--- src/rtl/fxp_mac_pipe.sv ---
// Pipelined signed fixed-point multiply-accumulate with per-element rounding/saturation
// sideband and a single global-enable valid/ready handshake on both ports.
module fxp_mac_pipe #(
  parameter int WIDTH = 16,
  parameter int FRAC  = 14,
  parameter int GUARD = 8,
  parameter int PIPE  = 2
) (
  input  logic                    CLK,
  input  logic                    RST_N,
  input  logic                    in_valid,
  output logic                    in_ready,
  input  logic signed [WIDTH-1:0] in_a,
  input  logic signed [WIDTH-1:0] in_b,
  input  logic                    in_first,
  input  logic                    in_last,
  input  logic                    cfg_round,
  input  logic                    cfg_sat,
  output logic                    out_valid,
  input  logic                    out_ready,
  output logic [WIDTH-1:0]        out_data,
  output logic                    out_ovf
);

  localparam int PW = 2 * WIDTH;
  localparam int AW = PW + GUARD;
  // One extra bit so the rounding increment can never wrap the accumulator value.
  localparam int TW = AW + 1;

  localparam logic signed [TW-1:0] RND_C  = {{(TW-1){1'b0}}, 1'b1} << (FRAC - 1);
  localparam logic signed [TW-1:0] ZERO_C = '0;
  localparam logic signed [TW-1:0] MAX_C  = {{(TW-WIDTH+1){1'b0}}, {(WIDTH-1){1'b1}}};
  localparam logic signed [TW-1:0] MIN_C  = {{(TW-WIDTH+1){1'b1}}, {(WIDTH-1){1'b0}}};

  typedef struct packed {
    logic          vld;
    logic          first;
    logic          last;
    logic          rnd;
    logic          sat;
    logic [PW-1:0] prod;
  } stage_t;

  stage_t stage_q [PIPE];
  stage_t stage_d [PIPE];
  stage_t tail;

  logic signed [PW-1:0] mult;
  logic signed [AW-1:0] acc_q, acc_d, acc_sum, prod_ext;
  logic signed [TW-1:0] acc_ext, rnd_add, sum_rnd, t_val;
  logic                 en, fire, t_ovf;
  logic [WIDTH-1:0]     t_data;

  logic             out_valid_q, out_valid_d;
  logic [WIDTH-1:0] out_data_q, out_data_d;
  logic             out_ovf_q, out_ovf_d;

  // A stalled output freezes the whole pipe, so one enable serves every stage.
  assign en       = !out_valid_q || out_ready;
  assign in_ready = en;
  assign mult     = PW'(in_a) * PW'(in_b);

  // NOTE: every always_comb output gets a default first so no path can infer a latch.
  always_comb begin
    stage_d = stage_q;
    if (en) begin
      stage_d[0].vld   = in_valid;
      stage_d[0].first = in_first;
      stage_d[0].last  = in_last;
      stage_d[0].rnd   = cfg_round;
      stage_d[0].sat   = cfg_sat;
      stage_d[0].prod  = mult;
      for (int i = 1; i < PIPE; i++) begin
        stage_d[i] = stage_q[i-1];
      end
    end
  end

  always_comb begin
    tail     = stage_q[PIPE-1];
    fire     = en && tail.vld;
    prod_ext = AW'($signed(tail.prod));
    acc_sum  = tail.first ? prod_ext : acc_q + prod_ext;
    acc_d    = fire ? acc_sum : acc_q;

    acc_ext  = {acc_sum[AW-1], acc_sum};
    rnd_add  = tail.rnd ? RND_C : ZERO_C;
    sum_rnd  = acc_ext + rnd_add;
    t_val    = sum_rnd >>> FRAC;
    t_ovf    = (t_val > MAX_C) || (t_val < MIN_C);
    if (tail.sat && t_ovf) begin
      t_data = t_val[TW-1] ? MIN_C[WIDTH-1:0] : MAX_C[WIDTH-1:0];
    end else begin
      t_data = t_val[WIDTH-1:0];
    end
  end

  // Whenever enabled the output slot is empty or being drained, so it simply takes
  // whatever the accumulate stage produces this cycle.
  always_comb begin
    out_valid_d = out_valid_q;
    out_data_d  = out_data_q;
    out_ovf_d   = out_ovf_q;
    if (en) begin
      out_valid_d = fire && tail.last;
      if (fire && tail.last) begin
        out_data_d = t_data;
        out_ovf_d  = t_ovf;
      end
    end
  end

  // NOTE: sequential state uses non-blocking assignments so all flops see pre-edge values.
  always_ff @(posedge CLK or negedge RST_N) begin
    if (!RST_N) begin
      for (int i = 0; i < PIPE; i++) begin
        stage_q[i] <= '0;
      end
      acc_q       <= '0;
      out_valid_q <= 1'b0;
      out_data_q  <= '0;
      out_ovf_q   <= 1'b0;
    end else begin
      stage_q     <= stage_d;
      acc_q       <= acc_d;
      out_valid_q <= out_valid_d;
      out_data_q  <= out_data_d;
      out_ovf_q   <= out_ovf_d;
    end
  end

  assign out_valid = out_valid_q;
  assign out_data  = out_data_q;
  assign out_ovf   = out_ovf_q;

endmodule

--- config.mk ---
export PLATFORM = asap7
export DESIGN_NAME = fxp_mac_pipe
export DESIGN_NICKNAME = d
export VERILOG_FILES = /design/src/rtl/fxp_mac_pipe.sv
export SDC_FILE = /design/constraint.sdc
export NUM_CORES = 1
export LEC_CHECK = 0
export BUFFER_PORTS_ARGS = -buffer_cell BUFx2_ASAP7_75t_R
export CAP_MARGIN = 20
export CORE_UTILIZATION = 65
export CORNER = WC
export CTS_CLUSTER_SIZE = 28
export DETAILED_ROUTE_END_ITERATION = 12
export HOLD_SLACK_MARGIN = 2.0
export PLACE_DENSITY_LB_ADDON = 0.2
export SLEW_MARGIN = 5
export SYNTH_ARGS = -nofsm -noshare
export SYNTH_HDL_FRONTEND = slang
export SYNTH_SLANG_ARGS = --single-unit
--- constraint.sdc ---
# times in ps, capacitances in fF
create_clock -name CLK -period 2350 [get_ports CLK]
set_input_delay 352.5 -clock CLK [delete_from_list [all_inputs] [get_ports CLK]]
set_output_delay 352.5 -clock CLK [all_outputs]
set_load 1 [all_outputs]
==> results of run 1 <==
## stage by stage
stage               util (%)  setup WS (ps)  hold slack (ps)  cells
global placement        66.7            257             81.5   2787
detailed placement      66.7            209             82.3   2787
CTS                     68.6            323             81.6   2819
global route            68.6            261             84.1   2819
finish                  68.6            318             81.7   2819
floorplan                  -            323             79.4   2718
## kinds of logic (layout without fill, tap and decap cells)
logic type      Yosys count  in the layout  synth area share (%)
buf+inv                 643            586                  11.1
simple gates            859            859                  25.6
xor+xnor                199            199                  10.5
other cells               1            132                0.0144
flops                   132            132                  16.5
compound gates          458            458                  18.1
fa+ha+maj               295            295                  18.3
## path summary, 6_finish.rpt
check                            start          end  slack [ps]  cells after the start
max in group asynchronous        RST_N     acc_q[1]        1885                      2
setup / recovery               in_b[2]  stage_q[67]         318                     27
hold / removal             stage_q[42]  prod_ext[5]          82                      1
min in group asynchronous        RST_N    acc_q[38]         267                      1
hold reg to reg            stage_q[42]  prod_ext[5]          82                      1
setup reg to reg           prod_ext[1]  out_data[3]         965                     19
## registers in the layout, summed over array words and instances, names as in the netlist
register   count
acc_q         40
out_data      16
out_ovf        1
out_valid      1
prod_ext      32
stage_q       42
## layer usage
| layer | track usage [%] | vias to the layer above | wire, um |
|---|---|---|---|
| M7 | 0 | - | 0 |
| M6 | 0 | 0 | 2 |
| M5 | 2.30 | 2 | 97 |
| M4 | 1.53 | 77 | 507 |
| M3 | 26.6 | 1120 | 2940 |
| M2 | 29.3 | 11800 | 1960 |
| M1 | - | 7633 | - |
## final cells by class
| class | instances | area share [%] |
|---|---|---|
| Clock buffer | 17 | 1.68 |
| Clock inverter | 15 | 1.08 |
| Inverter | 482 | 6.69 |
| Multi-Input combinational cell | 1811 | 69.7 |
| Sequential cell | 132 | 15.8 |
| Tap cell | 158 | 1.46 |
| Tie cell | 132 | 1.83 |
| Timing Repair Buffer | 72 | 1.72 |
## cells in the mapped netlist (all sizes together) (3+ instances only)
cell type / count / area share, %
OAI22: 3 / 0.14
NAND2: 163 / 4.7
AO32: 16 / 0.61
AO221: 12 / 0.58
AO211: 7 / 0.54
AND4: 25 / 0.84
AND5: 6 / 0.29
NOR3: 7 / 0.41
OR2: 65 / 1.9
OR3: 60 / 1.7
XOR2: 85 / 4.5
AOI221: 3 / 0.20
AO21: 134 / 3.9
AOI22: 9 / 0.43
DFFASRHQN: 132 / 16
INV: 482 / 6.9
OR5: 4 / 0.15
OA22: 5 / 0.24
BUF: 161 / 4.2
OA31: 10 / 0.72
FA: 231 / 16
NOR2: 121 / 3.5
OAI21: 24 / 0.92
MAJ: 64 / 2.8
AO31: 24 / 1.8
AO22: 7 / 0.30
AOI211: 14 / 0.81
AND3: 88 / 2.5
AND2: 295 / 8.5
OA21: 101 / 3.4
XNOR2: 114 / 6.0
AOI21: 58 / 2.2
OA211: 29 / 1.1
NAND3: 10 / 0.53
OR4: 15 / 0.50
==> impl_metrics.yaml, run 1 <==
setup_path:
  cp_max_fo: 19
  worstSetupPathType: "input port to flip-flop"
  cp_num_buf_inv: 2
  critical-path-top-delay-family: "adder cells"
  critPathSlowestCell: "FAx1"
  required_ps: 2422
  max_stage_delay_ps: 188
  critPathLaunchType: "input port"
  cp.arrival_ps: 2104
  cpMostUsedCell: "MAJx2"
  crit_path_end_kind: "flip-flop"
clock_network:
  clock_latency_ps: 117
  htree_levels: 4
  post_cts.repair.setup_buffers: 0
  cts-root-buf: "BUFx8"
  holdBufCountCts: 0
  cts_buffer_depth: 2
  cts_num_sinks: 132
  cts_resized: 0
  clkTransAtPathRegs_ps: 21
  cts-buffers-inserted: 17
  cts_tree: "built"
logic_synthesis:
  synth_ff_type: "DFFASRHQNx1"
  syn_area_sq_um: 304
  syn_avg_cell_area_sq_um: 0.118
  synth_cell_type_count: 48
  synth_seq_cells: 132
  postSynthCellCount: 2587
  ys_warn_count: 1
  yosysSeqAreaShare_pct: 16.5
  ys_async_sr_fraction_pct: 100
global_routing:
  grt_pass1_wl_um: 9290
  grt_max_degree: 73
  grt_usage_pct: 12.3
  grt_pass1_vias: 19800
  grt_overflow: 0
timing:
  clock_skew_ps: 10.3
  hold_viol_final: 0
  fin_tns_setup_ps: 0
  slew_headroom_pct: 18.5
  fmax_mhz: 492
  rsz0062_at_grt: "no"
  worst_pin_slew_ps: 261
  maxSlewViolCount: 0
  fin_crit_sh_pct: 86.5
  finalSetupViolations: 0
  period_minus_slack_ps: 2032
drt:
  routed_wl_um: 5510
  drc: 0
  via_count: 20600
  antenna_left: 0
  viasPerCell: 7.32
  routedWlPerCell_um: 1.95
  first_iter_violations: 544
  dr.pass1.iters: 4
finish:
  num-nets-final: 2919
  fillers: 2493
  multi_input_area_sq_um: 220
  final_common_cell: "INVx1"
  area_growth_pct: 3.90
  fin_area_sq_um: 316
  drive_gt1_share_pct: 34.4
  num_antenna_cells: 0
  final_cell_mix: "480 x INVx1, 295 x AND2x2, 231 x FAx1"
  regArea_sq_um: 50.0
run:
  cap_violations: 0
min_path:
  hold_path.class: "flip-flop to flip-flop"
floorplanning:
  core_area_sq_um: 461
  pin_count: 59
  die_x_um: 23.6
  dieArea_sq_um: 558
  start_util_pct: 66.0
  rows: 79
  fp.dieH_um: 23.6
place:
  dpl.hpwl_um: 4430
  gp_congestion: 0.580
  numPortBuffers: 58
  placed_area_sq_um: 307
status:
  status: "completed"
Power of run 1 is not shown: default switching activity piles up to over one toggle a cycle in this logic, so the estimate is an artifact.
==> run 2, diff against run 1 <==
==> constraint.sdc (replaced) <==
# times in ps, capacitances in fF
create_clock -name CLK -period 2350 [get_ports CLK]
set_input_delay 470 -clock CLK [delete_from_list [all_inputs] [get_ports CLK]]
set_output_delay 470 -clock CLK [all_outputs]
set_load 1 [all_outputs]
==> impl_metrics.yaml, run 2 (same netlist as run 1, synthesis figures left out) <==
timing:
  worst_pin_slew_ps: 257
  finalSetupViolations: 0
  maxSlewViolCount: 0
  fmax_mhz: 473
  rsz0062_at_grt: "no"
  fin_crit_sh_pct: 90.0
  fin_tns_setup_ps: 0
  slew_headroom_pct: 19.8
  clock_skew_ps: 10.3
  period_minus_slack_ps: 2114
  hold_viol_final: 0
floorplanning:
  pin_count: 59
  fp.dieH_um: 23.6
  die_x_um: 23.6
  dieArea_sq_um: 558
  start_util_pct: 66.0
  rows: 79
  core_area_sq_um: 461
finish:
  final_cell_mix: "480 x INVx1, 295 x AND2x2, 231 x FAx1"
  regMostFlops: "stage_q"
  num-nets-final: 2920
  final_common_cell: "INVx1"
  area_growth_pct: 3.76
  num_antenna_cells: 0
  drive_gt1_share_pct: 34.4
  largest_reg_flops: 42
  fillers: 2509
clock_network:
  clkTransAtPathRegs_ps: 21
  post_cts.repair.setup_buffers: 0
  clock_latency_ps: 116
  holdBufCountCts: 0
  cts-buffers-inserted: 17
  cts_num_sinks: 132
  cts-root-buf: "BUFx8"
  cts_buffer_depth: 2
  cts_tree: "built"
  htree_levels: 4
  cts_resized: 0
setup_path:
  cpMostUsedCell: "MAJx2"
  cp.arrival_ps: 2185
  cp_max_fo: 20
  critPathSlowestCell: "FAx1"
  max_stage_delay_ps: 156
  worstSetupPathType: "input port to flip-flop"
  required_ps: 2421
  critPathLaunchType: "input port"
  crit_path_end_kind: "flip-flop"
min_path:
  hold_path.class: "flip-flop to flip-flop"
place:
  dpl.hpwl_um: 4390
  numPortBuffers: 58
  gp_congestion: 0.582
status:
  status: "completed"
drt:
  via_count: 20500
  wl_m3_um: 2910
  viasPerCell: 7.26
  wl_m2_um: 1940
  highest_layer: "M5"
  dr.pass1.iters: 4
  drc: 0
  routedWlPerCell_um: 1.93
  routed_wl_um: 5450
  first_iter_violations: 552
  dr_wl_m4_um: 498
  antenna_left: 0
run:
  cap_violations: 0
global_routing:
  grt_overflow: 0
  grt_pass1_wl_um: 9200
  grt_usage_pct: 12.2
  grt_max_degree: 63
  grt_pass1_vias: 19600
## run 2: layout make-up
| cell class | instances | area (sq um) | area share, % |
|---|---|---|---|
| tap | 158 | 4.61 | 1.46 |
| timing repair buffer | 73 | 5.47 | 1.73 |
| clock buffer | 19 | 5.69 | 1.80 |
| multi-input combinational | 1811 | 220 | 69.8 |
| tie | 132 | 5.77 | 1.83 |
| sequential | 132 | 50.0 | 15.9 |
| clock inverter | 13 | 2.58 | 0.818 |
| inverter | 482 | 21.1 | 6.70 |
## run 2: final timing paths
check / depth (start not counted) / start / to / slack (ps)
setup / recovery: 29 / in_b[1] / stage_q[67] / 236
hold / removal: 1 / stage_q[51] / prod_ext[14] / 79
setup reg to reg: 19 / prod_ext[1] / out_data[12] / 981
hold reg to reg: 1 / stage_q[51] / prod_ext[14] / 79
max in group asynchronous: 2 / RST_N / acc_q[12] / 1724
min in group asynchronous: 1 / RST_N / acc_q[38] / 381
## run 2: per-stage QoR
stage               setup slack, ps  cell area (sq um)  hold slack (ps)  util (%)  instances
CTS                             241                315             80.3      68.5       2820
floorplan                       205                310             79.4         -       2718
detailed placement              128                307             83.6      66.7       2788
global route                    166                315             83.6      68.5       2820
global placement                178                307             82.6      66.7       2788
finish                          236                315             78.8      68.5       2820
## run 2: metal layers
layer	global-route usage [%]	vias up
M6	0	0
M3	26.3	1110
M5	2.42	0
M2	28.7	11600
M4	1.73	109
M7	0	-
M1	-	7644
## run 2: critical path, delay by kind of cell
family | cells | cell delay, ps
fa+ha+maj | 12 | 863
buf+inv | 4 | 176
compound gates | 7 | 344
simple gates | 4 | 208
xor+xnor | 2 | 113
Power of run 2 is left out for the same reason.
==> run 3, diff against run 2 <==
==> constraint.sdc (replaced) <==
# times in ps, capacitances in fF
create_clock -name CLK -period 2350 [get_ports CLK]
set_input_delay 117.5 -clock CLK [delete_from_list [all_inputs] [get_ports CLK]]
set_output_delay 117.5 -clock CLK [all_outputs]
set_load 1 [all_outputs]
==> impl_metrics.yaml, run 3 (same netlist as run 1, synthesis figures left out) <==
setup_path:
  cp_max_fo: 19
  crit_path_end_kind: "flip-flop"
  worstSetupPathType: "input port to flip-flop"
  reg2reg_to: "out_data[12]"
  cp.arrival_ps: 1869
  cp-startpoint: "in_b[2]"
  critPathLaunchType: "input port"
  r2r_slack_ps: 984
  r2r.worst_path.cells: 19
  reg2reg_from: "prod_ext[1]"
  required_ps: 2421
place:
  numPortBuffers: 58
  placed_cells: 2787
  dpl.hpwl_um: 4380
  gp_congestion: 0.570
timing:
  maxSlewViolCount: 0
  fin_tns_setup_ps: 0
  slew_headroom_pct: 19.5
  clock_skew_ps: 9.50
  fmax_mhz: 556
  hold_viol_final: 0
  period_minus_slack_ps: 1799
  finalSetupViolations: 0
  worst_pin_slew_ps: 258
  rsz0062_at_grt: "no"
  fin_crit_sh_pct: 76.5
global_routing:
  grt_overflow: 0
  grt_max_degree: 61
  grt_usage_pct: 12.2
  grt_pass1_wl_um: 9160
  grt_pass1_vias: 19400
drt:
  first_iter_violations: 506
  wl_m3_um: 2890
  via_count: 20400
  viasPerCell: 7.25
  highest_layer: "M5"
  antenna_left: 0
  dr_wl_m4_um: 503
  dr.pass1.iters: 4
  routedWlPerCell_um: 1.94
  wl_m2_um: 1970
  drc: 0
  routed_wl_um: 5470
clock_network:
  clock_latency_ps: 116
  clkTransAtPathRegs_ps: 19
  cts_num_sinks: 132
  cts_buffer_depth: 2
  post_cts.repair.setup_buffers: 0
  cts-buffers-inserted: 17
  htree_levels: 4
  cts_resized: 0
  holdBufCountCts: 0
  cts-root-buf: "BUFx8"
  cts_tree: "built"
floorplanning:
  fp.dieH_um: 23.6
  start_util_pct: 66.0
  die_x_um: 23.6
  core_area_sq_um: 461
  dieArea_sq_um: 558
  pin_count: 59
  rows: 79
finish:
  multi_input_area_sq_um: 220
  drive_gt1_share_pct: 34.4
  num_antenna_cells: 0
  final_cell_mix: "480 x INVx1, 295 x AND2x2, 231 x FAx1"
  area_growth_pct: 3.73
  finalNonFillerCells: 2819
  final_common_cell: "INVx1"
  largest_reg_flops: 42
  fillers: 2490
  regArea_sq_um: 50.0
  regMostFlops: "stage_q"
  num-nets-final: 2919
run:
  cap_violations: 0
min_path:
  hold_path.class: "input port to async pin"
status:
  status: "completed"
run 3: how the worst max path moves through the flow:
| stage | to | slack, ps | cells after the start |
|---|---|---|---|
| after detailed placement | stage_q[67] | 448 | 27 |
| after global placement | stage_q[67] | 493 | 27 |
| after global routing | stage_q[67] | 494 | 27 |
| after floorplan | stage_q[67] | 558 | 29 |
| final | stage_q[67] | 551 | 27 |
| after CTS | stage_q[67] | 560 | 27 |
run 3: layout make-up:
class	count	share of cell area, %
inverter	482	6.70
timing repair buffer	72	1.70
tap	158	1.46
clock inverter	13	0.814
multi-input combinational	1811	69.8
tie	132	1.83
sequential	132	15.9
clock buffer	19	1.81
run 3: worst max-delay path, stage by stage:
cell	delay (ps)
BUFx2	63
AND2x2	60
FAx1	182
XOR2x2	83
AND3x1	55
FAx1	172
NOR2x1	66
FAx1	150
INVx1	52
FAx1	55
MAJx2	63
OA221x2	59
OA22x2	41
OR2x2	37
AO221x1	64
AO22x1	47
AO32x1	49
OA211x2	60
OR2x2	41
MAJx2	44
MAJx2	48
MAJx2	45
MAJx2	48
MAJx2	46
MAJx2	44
XNOR2x2	44
AO21x1	26
run 3: through the flow:
step / hold slack, ps / worst slack (ps) / util (%) / instance area, sq um
after global routing: 27.4 / 494 / 68.4 / 315
final: 28.2 / 551 / 68.4 / 315
after global placement: 81.3 / 493 / 66.7 / 307
after floorplan: 79.4 / 558 / - / 310
after detailed placement: 82.2 / 448 / 66.7 / 307
after CTS: 29.3 / 560 / 68.4 / 315
run 3: routing by layer:
metal / up-vias / GRT usage, %
M1: 7640 / -
M2: 11600 / 28.9
M3: 1079 / 26.0
M4: 78 / 1.92
M5: 0 / 2.31
M6: 0 / 0
M7: - / 0
Power of run 3 is left out for the same reason.
